--- config.mk ---
export PLATFORM = asap7
export DESIGN_NAME = muldiv_unit
export DESIGN_NICKNAME = d
export VERILOG_FILES = /design/src/rtl/muldiv_pkg.sv /design/src/rtl/muldiv_core.sv /design/src/rtl/muldiv_unit.sv
export SDC_FILE = /design/constraint.sdc
export NUM_CORES = 1
export LEC_CHECK = 0
export BUFFER_PORTS_ARGS = -buffer_cell BUFx2_ASAP7_75t_R
export CORE_UTILIZATION = 49
export CORNER = BC
export DETAILED_ROUTE_END_ITERATION = 10
export PLACE_DENSITY = 0.68
export SYNTH_ARGS = -nofsm -noshare
export SYNTH_HDL_FRONTEND = slang
export SYNTH_SLANG_ARGS = --single-unit
--- constraint.sdc ---
# times in ps, capacitances in fF
create_clock -name clk_i -period 545 [get_ports clk_i]
set_clock_uncertainty 5 [all_clocks]
set_input_delay 0 -clock clk_i [delete_from_list [all_inputs] [get_ports clk_i]]
set_output_delay 0 -clock clk_i [all_outputs]
set_load 1 [all_outputs]
--- src/rtl/muldiv_pkg.sv ---
// muldiv_pkg: shared constants, op encoding and FSM states
// for the RV32M iterative multiply/divide unit.
package muldiv_pkg;

  localparam int XLEN = 32;

  typedef enum logic [2:0] {
    MD_MUL    = 3'd0,
    MD_MULH   = 3'd1,
    MD_MULHSU = 3'd2,
    MD_MULHU  = 3'd3,
    MD_DIV    = 3'd4,
    MD_DIVU   = 3'd5,
    MD_REM    = 3'd6,
    MD_REMU   = 3'd7
  } md_op_e;

  localparam logic [1:0] ST_IDLE = 2'd0;
  localparam logic [1:0] ST_CALC = 2'd1;
  localparam logic [1:0] ST_FIX  = 2'd2;
  localparam logic [1:0] ST_DONE = 2'd3;

  localparam logic [31:0] DIV0_QUOT = 32'hFFFF_FFFF;
  localparam logic [31:0] INT_MIN   = 32'h8000_0000;

endpackage

--- src/rtl/muldiv_core.sv ---
// muldiv_core: radix-2 shift-add / restoring shift-subtract datapath.
// Ports: clk_i, rst_ni, i_load, i_step, i_div, i_a, i_b -> o_hi, o_lo, o_last.
module muldiv_core
  import muldiv_pkg::*;
#(
  parameter int CNT_W = 6
) (
  input  logic            clk_i,
  input  logic            rst_ni,
  input  logic            i_load,
  input  logic            i_step,
  input  logic            i_div,
  input  logic [XLEN-1:0] i_a,
  input  logic [XLEN-1:0] i_b,
  output logic [XLEN-1:0] o_hi,
  output logic [XLEN-1:0] o_lo,
  output logic            o_last
);

  logic [XLEN-1:0]  r_hi;
  logic [XLEN-1:0]  r_lo;
  logic [XLEN-1:0]  r_b;
  logic             r_div;
  logic [CNT_W-1:0] r_cnt;

  logic [XLEN:0]    w_sum;
  logic [XLEN:0]    w_sh;
  logic             w_ge;
  logic [XLEN-1:0]  w_diff;

  // multiply: {hi,lo} shifts right, lo[0] picks the addend
  assign w_sum = {1'b0, r_hi}
               + (r_lo[0] ? {1'b0, r_b} : '0);

  // divide: hi is the partial remainder, lo shifts
  // dividend bits out and quotient bits in
  assign w_sh   = {r_hi, r_lo[XLEN-1]};
  assign w_ge   = (w_sh >= {1'b0, r_b});
  assign w_diff = w_sh[XLEN-1:0] - r_b;

  assign o_hi   = r_hi;
  assign o_lo   = r_lo;
  assign o_last = (r_cnt == CNT_W'(XLEN - 1));

  always_ff @(posedge clk_i or negedge rst_ni) begin
    if (!rst_ni) begin
      r_hi  <= '0;
      r_lo  <= '0;
      r_b   <= '0;
      r_div <= 1'b0;
      r_cnt <= '0;
    end else if (i_load) begin
      r_hi  <= '0;
      r_div <= i_div;
      r_cnt <= '0;
      r_lo  <= i_div ? i_a : i_b;
      r_b   <= i_div ? i_b : i_a;
    end else if (i_step) begin
      r_cnt <= r_cnt + 1'b1;
      if (r_div) begin
        r_hi <= w_ge ? w_diff : w_sh[XLEN-1:0];
        r_lo <= {r_lo[XLEN-2:0], w_ge};
      end else begin
        r_hi <= w_sum[XLEN:1];
        r_lo <= {w_sum[0], r_lo[XLEN-1:1]};
      end
    end
  end

endmodule

--- src/rtl/muldiv_unit.sv ---
// muldiv_unit: RV32M mul/div stage, FSM IDLE/CALC/FIX/DONE driving rd write-back.
// Ports: start_i/op_i/rs1/rs2/rd_addr_i/kill_i in; busy_o/done_o/rd_* out. Option: MULDIV_FAST_MUL_EN.
module muldiv_unit
  import muldiv_pkg::*;
#(
  parameter int XLEN  = 32,
  parameter int CNT_W = 6
) (
  input  logic            clk_i,
  input  logic            rst_ni,
  input  logic            start_i,
  input  logic [2:0]      op_i,
  input  logic [XLEN-1:0] rs1_data_i,
  input  logic [XLEN-1:0] rs2_data_i,
  input  logic [4:0]      rd_addr_i,
  input  logic            kill_i,
  output logic            busy_o,
  output logic            done_o,
  output logic            rd_wren_o,
  output logic [4:0]      rd_addr_o,
  output logic [XLEN-1:0] rd_data_o
);

  logic [1:0]        r_state;
  logic [2:0]        r_op;
  logic [4:0]        r_rd_addr;
  logic [4:0]        r_rd_addr_o;
  logic [XLEN-1:0]   r_rd_data;
  logic              r_neg_q;
  logic              r_neg_r;

  logic              w_a_sgn;
  logic              w_b_sgn;
  logic              w_a_neg;
  logic              w_b_neg;
  logic [XLEN-1:0]   w_abs_a;
  logic [XLEN-1:0]   w_abs_b;
  logic              w_div0;
  logic              w_ovf;
  logic              w_special;
  logic [XLEN-1:0]   w_spec_res;
  logic              w_fast;
  logic [XLEN-1:0]   w_fast_res;
  logic              w_launch;
  logic              w_load;
  logic              w_step;
  logic              w_last;
  logic [XLEN-1:0]   w_hi;
  logic [XLEN-1:0]   w_lo;
  logic [2*XLEN-1:0] w_prod;
  logic [2*XLEN-1:0] w_prod_f;
  logic [XLEN-1:0]   w_quot_f;
  logic [XLEN-1:0]   w_rem_f;
  logic [XLEN-1:0]   w_res;

  assign w_a_sgn = (op_i == MD_MULH) | (op_i == MD_MULHSU)
                 | (op_i == MD_DIV)  | (op_i == MD_REM);
  assign w_b_sgn = (op_i == MD_MULH) | (op_i == MD_DIV)
                 | (op_i == MD_REM);
  assign w_a_neg = w_a_sgn & rs1_data_i[XLEN-1];
  assign w_b_neg = w_b_sgn & rs2_data_i[XLEN-1];
  assign w_abs_a = w_a_neg ? -rs1_data_i : rs1_data_i;
  assign w_abs_b = w_b_neg ? -rs2_data_i : rs2_data_i;

  assign w_div0 = op_i[2] & (rs2_data_i == '0);
  assign w_ovf  = ((op_i == MD_DIV) | (op_i == MD_REM))
                & (rs1_data_i == INT_MIN)
                & (rs2_data_i == DIV0_QUOT);
  assign w_special = w_div0 | w_ovf;

  // op_i[1] separates REM/REMU from DIV/DIVU
  assign w_spec_res = w_div0 ? (op_i[1] ? rs1_data_i : DIV0_QUOT)
                             : (op_i[1] ? '0 : INT_MIN);

`ifdef MULDIV_FAST_MUL_EN
  logic signed [XLEN:0]     w_fa;
  logic signed [XLEN:0]     w_fb;
  logic signed [2*XLEN+1:0] w_fp;

  // a 33-bit signed product covers every signedness mix
  assign w_fa = {w_a_sgn & rs1_data_i[XLEN-1], rs1_data_i};
  assign w_fb = {w_b_sgn & rs2_data_i[XLEN-1], rs2_data_i};
  assign w_fp = w_fa * w_fb;
  assign w_fast = !op_i[2];
  assign w_fast_res = (op_i == MD_MUL) ? w_fp[XLEN-1:0]
                                       : w_fp[2*XLEN-1:XLEN];
`else
  assign w_fast     = 1'b0;
  assign w_fast_res = '0;
`endif

  assign w_launch = (r_state == ST_IDLE) & start_i & !kill_i;
  assign w_load   = w_launch & !w_special & !w_fast;
  assign w_step   = (r_state == ST_CALC) & !kill_i;

  muldiv_core #(
    .CNT_W (CNT_W)
  ) u_core (
    .clk_i  (clk_i),
    .rst_ni (rst_ni),
    .i_load (w_load),
    .i_step (w_step),
    .i_div  (op_i[2]),
    .i_a    (w_abs_a),
    .i_b    (w_abs_b),
    .o_hi   (w_hi),
    .o_lo   (w_lo),
    .o_last (w_last)
  );

  assign w_prod   = {w_hi, w_lo};
  assign w_prod_f = r_neg_q ? -w_prod : w_prod;
  assign w_quot_f = r_neg_q ? -w_lo : w_lo;
  assign w_rem_f  = r_neg_r ? -w_hi : w_hi;

  always_comb begin
    w_res = w_quot_f;
    unique case (1'b1)
      (r_op == MD_MUL):
        w_res = w_prod_f[XLEN-1:0];
      (!r_op[2] && (r_op != MD_MUL)):
        w_res = w_prod_f[2*XLEN-1:XLEN];
      (r_op[2] && r_op[1]):
        w_res = w_rem_f;
      (r_op[2] && !r_op[1]):
        w_res = w_quot_f;
      default:
        w_res = w_quot_f;
    endcase
  end

  always_ff @(posedge clk_i or negedge rst_ni) begin
    if (!rst_ni) begin
      r_state     <= ST_IDLE;
      r_op        <= '0;
      r_rd_addr   <= '0;
      r_rd_addr_o <= '0;
      r_rd_data   <= '0;
      r_neg_q     <= 1'b0;
      r_neg_r     <= 1'b0;
    end else begin
      unique case (r_state)
        ST_IDLE: begin
          if (w_launch) begin
            r_op      <= op_i;
            r_rd_addr <= rd_addr_i;
            r_neg_q   <= w_a_neg ^ w_b_neg;
            r_neg_r   <= w_a_neg;
            if (w_special) begin
              r_rd_data   <= w_spec_res;
              r_rd_addr_o <= rd_addr_i;
              r_state     <= ST_DONE;
            end else if (w_fast) begin
              r_rd_data   <= w_fast_res;
              r_rd_addr_o <= rd_addr_i;
              r_state     <= ST_DONE;
            end else begin
              r_state <= ST_CALC;
            end
          end
        end
        ST_CALC: begin
          if (kill_i) r_state <= ST_IDLE;
          else if (w_last) r_state <= ST_FIX;
        end
        ST_FIX: begin
          if (kill_i) begin
            r_state <= ST_IDLE;
          end else begin
            r_rd_data   <= w_res;
            r_rd_addr_o <= r_rd_addr;
            r_state     <= ST_DONE;
          end
        end
        ST_DONE: r_state <= ST_IDLE;
        default: r_state <= ST_IDLE;
      endcase
    end
  end

  assign busy_o    = (r_state != ST_IDLE);
  assign done_o    = (r_state == ST_DONE);
  // a flush landing on the DONE cycle must still block the write
  assign rd_wren_o = done_o & (r_rd_addr_o != '0) & !kill_i;
  assign rd_addr_o = r_rd_addr_o;
  assign rd_data_o = r_rd_data;

endmodule

=== Word level (Yosys, flattened, before mapping) ===
Cells that the tools add are included.

* Order comparisons: 1
* Reduce and logical (&&, ||, !) cells: 16
* Equal/unequal tests: 14
* Bitwise logic cells: 19
* Multiplexer cells: 35
* Add/subtract/negate cells: 8

{| class="wikitable"
|+ Operators by type and width
! kind !! number
|-
| 32-bit 2-to-1 mux || 20
|-
| 32-bit negation || 4
|-
| 32-bit case mux with 3 select lines || 1
|-
| 32-bit equality test, second input constant || 2
|-
| 64-bit 2-to-1 mux || 1
|-
| 64-bit negation || 1
|-
| 32-bit case mux with 2 select lines || 1
|-
| 32-bit by 33-bit adder with 33-bit output || 1
|-
| 33-bit by 32-bit >= comparator with 1-bit output || 1
|-
| 32-bit zero test || 1
|-
| 32-bit subtractor || 1
|-
| 5-bit 2-to-1 mux || 3
|-
| 6-bit 2-to-1 mux || 2
|-
| 1-bit AND || 11
|-
| 2-bit 2-to-1 mux || 5
|-
| 5-bit case mux with 2 select lines || 1
|-
| 2-bit case mux with 4 select lines || 1
|-
| 1-bit OR || 7
|-
| 6-bit by 1-bit adder with 6-bit output, second input constant || 1
|-
| 3-bit equality test, second input constant || 2
|-
| 6-bit by 5-bit equality test with 1-bit output, second input constant || 1
|-
| 2-bit inequality test, second input constant || 3
|-
| 2-bit nonzero test || 3
|-
| 5-bit nonzero test || 1
|-
| 13 further kinds || 18
|}

* Output and inout bits: 40
* Bits of input ports: 76
* Logic and storage cells: 105
* Bits in registers: 152

=== Logic depth before layout (Yosys ltp) ===
Gate-level depths: netlist (run 1).

* Word-level depth: 8
* Gate-level depth with buffers: 17
* Mapped depth without buffers: 13

=== By module ===
A second synthesis (run 1) with hierarchy kept.

* Cells, all modules: 2549
* Area, all modules: 305.786 µm²

{| class="wikitable"
|+ Modules (own cells, without submodules)
! module !! area each (µm²) !! instances !! cells each
|-
| muldiv_core || 189.817 || 1 || 1563
|-
| muldiv_unit || 115.969 || 1 || 986
|}

=== Worst setup path before layout (run 1) ===
OpenSTA, ideal clock, no wires.

* Kind: reg2reg
* From: register u_core.r_lo[0] (netlist: u_core.o_lo[0])
* To: register u_core.r_hi[19] (netlist: u_core.o_hi[19])
* Arrival: 409.0 ps
* Period minus slack after synthesis: 428.8 ps
* Required time: 525.3 ps
* Cell stages (with the launch flop): 18
* Library setup time: 14.7 ps
* Path slack: 116.2 ps
* Cells stage by stage: DFFASRHQNx1 BUFx3 BUFx2 BUFx2 BUFx2 BUFx2 OR3x1 FAx1 INVx1 OA21x2 OA21x2 OA211x2 OAI21x1 AOI21x1 OR2x2 XNOR2x2 AO32x1 AO31x2

* Word-level cells in the longest chain between the ends: 5

{| class="wikitable"
|+ RTL lines
! element !! RTL line !! text
|-
| start: declaration || muldiv_core.sv:21 || <nowiki>logic [XLEN-1:0] r_lo;</nowiki>
|-
| start signal: assignment || muldiv_core.sv:56 || <nowiki>r_lo <= i_div ? i_a : i_b;</nowiki>
|-
| start signal: assignment || muldiv_core.sv:62 || <nowiki>r_lo <= {r_lo[XLEN-2:0], w_ge};</nowiki>
|-
| start signal: assignment || muldiv_core.sv:65 || <nowiki>r_lo <= {w_sum[0], r_lo[XLEN-1:1]};</nowiki>
|-
| 32-bit 2-to-1 mux || muldiv_core.sv:33 || <nowiki>+ (r_lo[0] ? {1'b0, r_b} : '0);</nowiki>
|-
| 32-bit by 33-bit adder with 33-bit output || muldiv_core.sv:33 ||
|-
| 32-bit 2-to-1 mux || muldiv_core.sv:60 || <nowiki>if (r_div) begin</nowiki>
|-
| 32-bit 2-to-1 mux || muldiv_core.sv:58 || <nowiki>end else if (i_step) begin</nowiki>
|-
| 32-bit 2-to-1 mux || muldiv_core.sv:52 || <nowiki>end else if (i_load) begin</nowiki>
|-
| end signal: assignment || muldiv_core.sv:61 || <nowiki>r_hi <= w_ge ? w_diff : w_sh[XLEN-1:0];</nowiki>
|-
| end signal: assignment || muldiv_core.sv:64 || <nowiki>r_hi <= w_sum[XLEN:1];</nowiki>
|-
| end: declaration || muldiv_core.sv:20 || <nowiki>logic [XLEN-1:0] r_hi;</nowiki>
|}

No other way between the ends. The select of a mux whose other input is x is not followed.
A chain may end at the register's enable or synchronous reset.

=== Worst setup path after layout (run 1) ===
* From: register u_core.r_hi[9] (netlist: u_core.o_hi[9])
* To: register u_core.r_hi[19] (netlist: u_core.o_hi[19])

* Word-level cells in the longest chain between the ends: 5
* Elaborated cells on any way between the ends: 7
* Those cells by class: add/sub: 2; order compare: 1; mux: 4

{| class="wikitable"
|+ RTL lines
! element !! RTL line
|-
| 32-bit subtractor or 33-bit by 32-bit >= comparator with 1-bit output (tied branches) || muldiv_core.sv:39, muldiv_core.sv:38
|-
| 32-bit 2-to-1 mux || muldiv_core.sv:61
|-
| 32-bit 2-to-1 mux * || muldiv_core.sv:60
|-
| 32-bit 2-to-1 mux * || muldiv_core.sv:58
|-
| 32-bit 2-to-1 mux * || muldiv_core.sv:52
|}

Mark *: on every way between the ends. The rest lies on a longest branch, timed or not. The select of a mux whose other input is x is not followed.

==> run summary, run 1 <==
Setup Viol. Count Final: 0
area fraction in and, or, nand and nor cells after synthesis: 0.247
unrepaired setup endpoints after global routing: false
largest family of logic cells by synthesized area: compound AO/OA/AOI/OAI gates
PD cells: 13000 nW/um^2
number of library cell types mapped by synthesis: 50
Main synth FF type: DFFASRHQNx1_ASAP7_75t_R
maximum vdd drop: 4210 uV
clock period minus final worst setup slack: 421 ps
class of the worst hold path: input port to flip-flop
Core Footprint: 557 um^2
Slew headroom: 0.293
Worst Max-Slew Pin Slew: 226 ps
DRC Markers: 0
post-CTS clock slew at the launch and capture registers of the worst setup and hold paths: 12 ps
Max-cap violations: 0
total clock buffers created by CTS: 17
total number of nets in the final design: 2731
buffers from clock root to sink, at most: 2
clock tree from TritonCTS: built
max-slew violation count: 0
startpoint types: flip-flop
RePlAce Congestion: 0.609
share of the yosys chip area belonging to registers: 0.208
clock insertion delay at the later pin of the skew report: 66 ps
Vias/cell: 8.76
most frequently used cell type in the post-synthesis netlist: AO21x1_ASAP7_75t_R
CTS sink count: 152
count of nets left with antenna violations after detail routing: 0
xor and xnor fraction of the mapped netlist area: 0.165
via total after detailed routing: 24868
Routed WL per cell: 2.97 um
cell types occupying the most area after synthesis: DFFASRHQNx1_ASAP7_75t_R (21%), XNOR2x2_ASAP7_75t_R (13%), AO21x1_ASAP7_75t_R (7.5%)
Root Buffer Master: BUFx8_ASAP7_75t_R
Detailed Route Iter0 Violations: 676
data required time at the worst endpoint: 587 ps
row count: 87
share of the clock period used by the worst path after layout: 0.773
Die Y: 25.8 um
effective utilization at floorplan: 0.497
Hold Path Stages: 6
fraction of the mapped netlist area in compound gates: 0.295
total length of routed wires: 8420 um
critical path class: flip-flop to flip-flop
area enclosed by the die boundary: 664 um^2
adder and majority gate portion of the synthesized area: 0.0119
proportion of netlist area held by the largest area contributor: 0.208
commonest cells in the netlist: AO21x1_ASAP7_75t_R (237), XNOR2x2_ASAP7_75t_R (224), BUFx2_ASAP7_75t_R (157), DFFASRHQNx1_ASAP7_75t_R (152), INVx1_ASAP7_75t_R (146)
total grt overflow: 0
Resized cells post-CTS: 0
count of boundary I/O pins: 116
largest area contributor in the netlist: DFFASRHQNx1_ASAP7_75t_R
area growth from synthesis to layout: 13.7%
status: completed
path depth of the worst reg2reg path: 10
Synthesis Warnings: 1
leakage: 202 nW
number of antenna cells inserted: 0
number of detailed-route iterations in the first pass: 4
share of layout cells above drive strength 1: 0.449
aggregate global-route resource usage: 0.149
chip width: 25.8 um
number of buffers added on ports: 115
Synth Register Bits: 152
Post-Synthesis Cells: 2244
Sum Neg Setup Slack: 0 ps
WP data arrival: 463 ps
ys async rst share: 1.00
highest clock rate: 2370 MHz
average cell area after synthesis: 0.123 um^2
Max H-tree Level: 4
CP Max Fanout: 31
pin count of the biggest net entering global routing: 104
first-pass GRT wire length: 12400 um
final HPWL from detailed placement: 6220 um
Synth Cell Area: 277 um^2
sort of element at the end of the critical path: flip-flop
Worst Hold Slack: 1.89 ps
final number of hold-violating endpoints: 0
via count of the first global-routing pass: 21670
[kinds of logic after synthesis]
kind of cell,Yosys count
buffers and inverters,327
adder cells (fa/ha/maj),24
AND/OR/NAND/NOR,739
XOR/XNOR,284
flip-flops,152
other,1
AO/OA/AOI/OAI,717
[critical path: stages, from the launching register on]
cell,delay [ps]
DFFASRHQNx1_ASAP7_75t_R,80
INVx1_ASAP7_75t_R,54
AO22x1_ASAP7_75t_R,25
AO32x1_ASAP7_75t_R,25
AOI211x1_ASAP7_75t_R,22
OA221x2_ASAP7_75t_R,33
NOR2x2_ASAP7_75t_R,16
OR2x2_ASAP7_75t_R,59
AND3x1_ASAP7_75t_R,33
XNOR2x2_ASAP7_75t_R,22
AO31x2_ASAP7_75t_R,15
[per-layer routing]
layer / vias to the layer above / routed length (um) / GRT usage
M1: 8688 / - / -
M2: 13641 / 2810 / 0.341
M3: 2318 / 4180 / 0.307
M4: 211 / 1200 / 0.0419
M5: 6 / 221 / 0.0351
M6: 4 / 0 / 0
M7: - / 6 / 0.000752
[state kept, by name (all words and copies together) (netlist names)]
name and count:
rd_data_o 32, r_neg_q 1, r_op 3, u_core.o_hi 32, r_neg_r 1, r_state 2, u_core.r_div 1, rd_addr_o 5
u_core.o_lo 32, u_core.r_cnt 6, u_core.r_b 32, r_rd_addr 5
[stage by stage]
stage,worst slack (ps),power (mW),cells,instance area [um^2],util
6_report,124,4.11,2840,315,0.565
5_1_grt,119,4.20,2840,315,0.565
4_1_cts,130,4.05,2837,315,0.565
3_5_place_dp,132,3.44,2525,285,0.513
3_3_place_gp,137,3.43,2525,285,0.513
2_1_floorplan,116,3.17,2395,284,-
[what timing repair did]
item,4_1_cts,5_1_grt
hold buffers,280,3
setup buffers,0,0
setup endpoints to repair,0,0
endpoints found under the hold margin,163,7
[placed cells by master (no fill, tap or decap), types with 69 or more instances in the layout]
| master | n |
|---|---|
| OR2x2_ASAP7_75t_R | 75 |
| BUFx2_ASAP7_75t_R | 397 |
| OA211x2_ASAP7_75t_R | 86 |
| INVx1_ASAP7_75t_R | 146 |
| OR3x1_ASAP7_75t_R | 69 |
| XNOR2x2_ASAP7_75t_R | 224 |
| NOR2x1_ASAP7_75t_R | 109 |
| AND3x1_ASAP7_75t_R | 90 |
| AND2x2_ASAP7_75t_R | 144 |
| TIEHIx1_ASAP7_75t_R | 152 |
| DFFASRHQNx1_ASAP7_75t_R | 152 |
| AO21x1_ASAP7_75t_R | 237 |
| AO32x1_ASAP7_75t_R | 77 |
| OA21x2_ASAP7_75t_R | 91 |
| NAND2x1_ASAP7_75t_R | 128 |
[power breakdown]
part           leakage (nW)  total (mW)  internal [mW]  switching [mW]
clock                  6.82       0.549          0.316           0.233
combinational           178        2.74           1.48            1.27
sequential             16.8       0.813          0.474           0.339
[area by class of cell]
class,count,area (um^2)
repair buffers,419,31.1
fillers,2808,242
tie cells,152,6.65
inverters,147,6.44
well taps,174,5.07
clock buffers,18,5.54
multi-input cells,1764,199
flip-flops and latches,152,57.6
clock inverters,14,3.19
[final timing paths]
kind	startpoint	endpoint	slack [ps]
hold reg to reg	rd_addr_o[4]	rd_addr_o[4]	38
setup reg to reg	u_core.o_hi[9]	u_core.o_hi[19]	124
setup / recovery	u_core.o_hi[9]	u_core.o_hi[19]	124
max in group asynchronous	rst_ni	u_core.o_hi[9]	446
min in group asynchronous	rst_ni	u_core.r_b[30]	7
hold / removal	rs1_data_i[27]	rd_data_o[27]	2
(Power assumes the default switching activity.)
==> run 2: changes to the inputs <==
clock period = 390 ps   (was 545 ps; I/O delays follow)
==> run summary, run 2 (synthesized netlist as in run 1, its figures left out) <==
total of hold buffers inserted after clock tree synthesis: 283
Detailed Route Iter0 Violations: 683
reg-to-reg critical path endpoint: rd_data_o[8]
buffers from clock root to sink, at most: 2
number of buffers added on ports: 115
Max-cap violations: 0
Slew headroom: 0.311
Max H-tree Level: 4
launch point of the worst path: u_core.o_lo[3]
PD cells: 18300 nW/um^2
Worst R2R Setup Slack: 25 ps
clock insertion delay at the later pin of the skew report: 67 ps
clock period minus final worst setup slack: 365 ps
share of the clock period used by the worst path after layout: 0.935
CTS sink count: 152
number of antenna cells inserted: 0
total clock buffers created by CTS: 17
data required time at the worst endpoint: 432 ps
commonest cells after routing, fill and taps aside: BUFx2_ASAP7_75t_R (405), AO21x1_ASAP7_75t_R (237), XNOR2x2_ASAP7_75t_R (224), DFFASRHQNx1_ASAP7_75t_R (152), TIEHIx1_ASAP7_75t_R (152)
DRC Markers: 0
Die Y: 25.8 um
area growth from synthesis to layout: 16.5%
path depth of the worst reg2reg path: 11
Root Buffer Master: BUFx8_ASAP7_75t_R
first-pass GRT wire length: 12800 um
worst setup path endpoint: rd_data_o[8]
effective utilization at floorplan: 0.497
Core Footprint: 557 um^2
final number of hold-violating endpoints: 0
unrepaired setup endpoints after global routing: false
post-CTS clock slew at the launch and capture registers of the worst setup and hold paths: 11 ps
leakage: 211 nW
class of the worst hold path: input port to flip-flop
final HPWL from detailed placement: 6500 um
Vias/cell: 8.63
worst reg2reg path startpoint: u_core.o_lo[3]
total number of nets in the final design: 2835
via count of the first global-routing pass: 22247
buffers inserted during post-CTS setup optimization: 0
via total after detailed routing: 25403
max-slew violation count: 0
instance area at placement: 295 um^2
number of detailed-route iterations in the first pass: 4
count of nets left with antenna violations after detail routing: 0
pin count of the biggest net entering global routing: 56
area enclosed by the die boundary: 664 um^2
Worst Max-Slew Pin Slew: 221 ps
total length of routed wires: 8710 um
CP Max Fanout: 9
most common cell after layout, fill and taps aside: BUFx2_ASAP7_75t_R
clock tree from TritonCTS: built
Routed WL per cell: 2.96 um
final cell area excluding filler cells: 323 um^2
critical path class: flip-flop to flip-flop
sort of element at the end of the critical path: flip-flop
chip width: 25.8 um
highest clock rate: 2740 MHz
startpoint types: flip-flop
Resized cells post-CTS: 0
share of layout cells above drive strength 1: 0.469
WP data arrival: 407 ps
status: completed
RePlAce Congestion: 0.641
maximum vdd drop: 5860 uV
count of boundary I/O pins: 116
aggregate global-route resource usage: 0.155
hold path start: rs1_data_i[19]
Setup Viol. Count Final: 0
total grt overflow: 0
row count: 87
Sum Neg Setup Slack: 0 ps
[run 2: changes by cell type in the layout (fill, tap and decap cells not counted), moves of 2 or more]
cell / change
BUFx3_ASAP7_75t_R: +91
BUFx2_ASAP7_75t_R: +8
BUFx6f_ASAP7_75t_R: +8
INVx5_ASAP7_75t_R: +6
CKINVDCx5p33_ASAP7_75t_R: -4
CKINVDCx6p67_ASAP7_75t_R: -3
INVx4_ASAP7_75t_R: -2
[run 2: layout make-up]
class                      count  area, um^2
clock inverter                10        1.22
tap                          174        5.07
fill                        2823         234
sequential                   152        57.6
clock buffer                  22        5.93
timing repair buffer         523        40.6
multi-input combinational   1764         199
inverter                     147        6.44
tie                          152        6.65
[run 2: per-stage QoR]
step                power [mW]  cells   util  setup slack [ps]  hold WS [ps]
finish                    5.92   2944  0.579              25.2          3.39
global route              6.06   2944  0.579              20.0        0.0684
CTS                       5.85   2939  0.579              28.1        0.0314
detailed placement        5.00   2624  0.529              42.7          12.1
global placement          4.98   2624  0.529              43.8          10.8
floorplan                 4.44   2395      -            0.0309         -21.9
[run 2: how the worst min path moves through the flow]
stage	to	slack (ps)	cells after the start
4_1_cts	u_core.r_b[31]	0.03	6
2_1_floorplan	r_neg_q	-22	0
3_5_place_dp	r_rd_addr[4]	12	2
3_3_place_gp	rd_data_o[2]	11	1
6_report	u_core.o_lo[19]	3	7
5_1_grt	u_core.r_b[26]	0.07	6
[run 2: power by group]
part	total (mW)	switching (mW)	internal (mW)
sequential	0.896	0.234	0.662
clock	0.756	0.305	0.451
combinational	4.27	2.06	2.21
total	5.92	2.60	3.32
[run 2: worst max-delay path, stage by stage, from the launching register on]
cell and delay (ps):
DFFASRHQNx1_ASAP7_75t_R 59, AND5x2_ASAP7_75t_R 41, AND5x2_ASAP7_75t_R 39, AND2x2_ASAP7_75t_R 27
AND3x1_ASAP7_75t_R 26, AND4x1_ASAP7_75t_R 28, AND2x2_ASAP7_75t_R 29, AO21x1_ASAP7_75t_R 19
XNOR2x2_ASAP7_75t_R 21, AO21x1_ASAP7_75t_R 15, AO32x1_ASAP7_75t_R 18, BUFx2_ASAP7_75t_R 14
[run 2: metal layers]
layer,up-vias,track usage,wire length [um]
M1,8896,-,-
M2,13967,0.342,2860
M3,2293,0.325,4380
M4,243,0.0463,1210
M5,2,0.0372,261
M6,2,0,0
M7,-,0,0
==> run 3: changes to the inputs <==
CORE_UTILIZATION = 50   (was 49)
PLACE_DENSITY = 0.69   (was 0.68)
==> run summary, run 3 (synthesized netlist as in run 1, its figures left out) <==
status: completed
area growth from synthesis to layout: 15.8%
total grt overflow: 0
number of detailed-route iterations in the first pass: 4
delay of the slowest cell on the worst path: 59 ps
DRC Markers: 0
CP Max Fanout: 9
data required time at the worst endpoint: 434 ps
share of the clock period used by the worst path after layout: 0.955
class of the worst hold path: input port to flip-flop
Detailed Route Iter0 Violations: 715
number of antenna cells inserted: 0
Slew headroom: 0.232
count of nets left with antenna violations after detail routing: 0
net switching share of the total power: 0.438
final number of hold-violating endpoints: 0
via total after detailed routing: 25473
cell internal power dissipation: 3.33 mW
combinational share of power: 0.721
total placed cells including tap cells: 2623
post-CTS clock slew at the launch and capture registers of the worst setup and hold paths: 11 ps
sort of element at the end of the critical path: flip-flop
Core Footprint: 545 um^2
max-slew violation count: 0
post-route M2 wirelength: 2770 um
leakage: 210 nW
via count of the first global-routing pass: 22093
worst reg2reg path startpoint: u_core.o_lo[3]
commonest cells after routing, fill and taps aside: BUFx2_ASAP7_75t_R (380), AO21x1_ASAP7_75t_R (237), XNOR2x2_ASAP7_75t_R (224), DFFASRHQNx1_ASAP7_75t_R (152), TIEHIx1_ASAP7_75t_R (152)
aggregate global-route resource usage: 0.158
highest clock rate: 2690 MHz
buffers from clock root to sink, at most: 2
Die Y: 25.5 um
area enclosed by the die boundary: 652 um^2
count of boundary I/O pins: 116
sum of M3 wire segment lengths after detailed routing: 4350 um
Root Buffer Master: BUFx8_ASAP7_75t_R
Max H-tree Level: 4
share of layout cells above drive strength 1: 0.465
RePlAce Congestion: 0.646
most common cell after layout, fill and taps aside: BUFx2_ASAP7_75t_R
clock tree from TritonCTS: built
Sw Pwr: 2.59 mW
Worst R2R Setup Slack: 18 ps
PD cells: 18400 nW/um^2
buffers inserted during post-CTS setup optimization: 0
Setup Viol. Count Final: 0
maximum vdd drop: 7140 uV
clock insertion delay at the later pin of the skew report: 65 ps
Worst Max-Slew Pin Slew: 246 ps
critical path class: flip-flop to flip-flop
Sequential Power Share: 0.149
number of buffers added on ports: 115
chip width: 25.5 um
final HPWL from detailed placement: 6470 um
WP data arrival: 417 ps
clock share of power: 0.130
unrepaired setup endpoints after global routing: false
CTS sink count: 152
M4 WL: 1200 um
crit path buf inv count: 1
pin count of the biggest net entering global routing: 73
total number of nets in the final design: 2813
master of the slowest instance on the critical path: DFFASRHQNx1_ASAP7_75t_R
Max-cap violations: 0
first-pass GRT wire length: 12600 um
Final Non-Filler Cells: 2920
Routed WL per cell: 2.95 um
startpoint types: flip-flop
Sum Neg Setup Slack: 0 ps
path depth of the worst reg2reg path: 11
fill cell instance count of the final layout: 2841
reg-to-reg critical path endpoint: rd_data_o[8]
Critical Path, Cell by Cell: AND5x2 > AND5x2 > AND2x2 > AND3x1 > AND4x1 > AND2x2 > AO21x1 > XNOR2x2 > AO21x1 > AO32x1 > BUFx2
effective utilization at floorplan: 0.508
Vias/cell: 8.72
Hold Path Stages: 5
Crit path max-delay family: simple AND/OR/NAND/NOR gates
destination of the worst hold path: u_core.o_lo[0]
hold path start: rs2_data_i[0]
total length of routed wires: 8620 um
clock period minus final worst setup slack: 372 ps
row count: 86
total clock buffers created by CTS: 17
run 3: cell types whose count changed in the layout (fill, tap and decap cells not counted), sizes merged:
cell	previous run	this run
INV	156	158
CKINVDC	1	0
BUF	545	522
run 3: layout make-up:
type	instances	area (um^2)	area share
timing repair buffer	501	38.9	0.121
multi-input combinational	1764	199	0.621
clock buffer	21	6.02	0.0188
sequential	152	57.6	0.180
tie	152	6.65	0.0207
inverter	147	6.44	0.0201
clock inverter	11	1.05	0.00327
tap	172	5.02	0.0156
run 3: through the flow:
| step | power, mW | area (um^2) | hold slack, ps | setup slack, ps | util |
|---|---|---|---|---|---|
| floorplan | 4.44 | 284 | -21.9 | 0.0309 | - |
| global placement | 4.97 | 294 | 12.1 | 41.7 | 0.540 |
| global route | 6.06 | 321 | 2.01 | 18.1 | 0.588 |
| CTS | 5.85 | 321 | 0.0910 | 28.1 | 0.588 |
| finish | 5.92 | 321 | 3.38 | 17.6 | 0.588 |
| detailed placement | 5.00 | 294 | 12.2 | 38.7 | 0.540 |
run 3: per-layer routing:
layer | GRT usage | vias to the layer above | part of all wire
M1 | - | 8853 | -
M6 | 0 | 2 | 0.00070
M5 | 0.0422 | 8 | 0.034
M7 | 0.000947 | - | 0.00058
M2 | 0.350 | 13878 | 0.32
M4 | 0.0383 | 292 | 0.14
M3 | 0.334 | 2440 | 0.50
run 3: worst reg2reg max path: stages (launching register included):
cell and delay, ps:
DFFASRHQNx1_ASAP7_75t_R 59, AND5x2_ASAP7_75t_R 42, AND5x2_ASAP7_75t_R 40, AND2x2_ASAP7_75t_R 30
AND3x1_ASAP7_75t_R 28, AND4x1_ASAP7_75t_R 27, AND2x2_ASAP7_75t_R 29, AO21x1_ASAP7_75t_R 23
XNOR2x2_ASAP7_75t_R 21, AO21x1_ASAP7_75t_R 18, AO32x1_ASAP7_75t_R 21, BUFx2_ASAP7_75t_R 14
run 3: what timing repair did:
action	CTS	global route
gates resized for setup	0	0
hold buffers	265	0
hold endpoints to repair	174	0
run 3: worst max-delay path by stage:
stage,to,from,slack [ps],cells past startpoint
6_report,rd_data_o[8],u_core.o_lo[3],18,11
5_1_grt,rd_data_o[8],u_core.o_lo[3],18,11
4_1_cts,rd_data_o[28],u_core.o_lo[3],28,11
3_5_place_dp,u_core.o_hi[26],u_core.o_lo[0],39,12
3_3_place_gp,u_core.o_hi[25],u_core.o_lo[0],42,12
2_1_floorplan,u_core.o_hi[19],u_core.o_lo[0],0.03,17
run 3: power by group through the flow:
stage	logic [mW]	clock network, mW	registers, mW
final	4.27	0.767	0.884
after global routing	4.37	0.791	0.891
after CTS	4.20	0.769	0.879
after detailed placement	4.11	0	0.888
after global placement	4.08	0	0.886
after floorplan	3.65	0	0.785
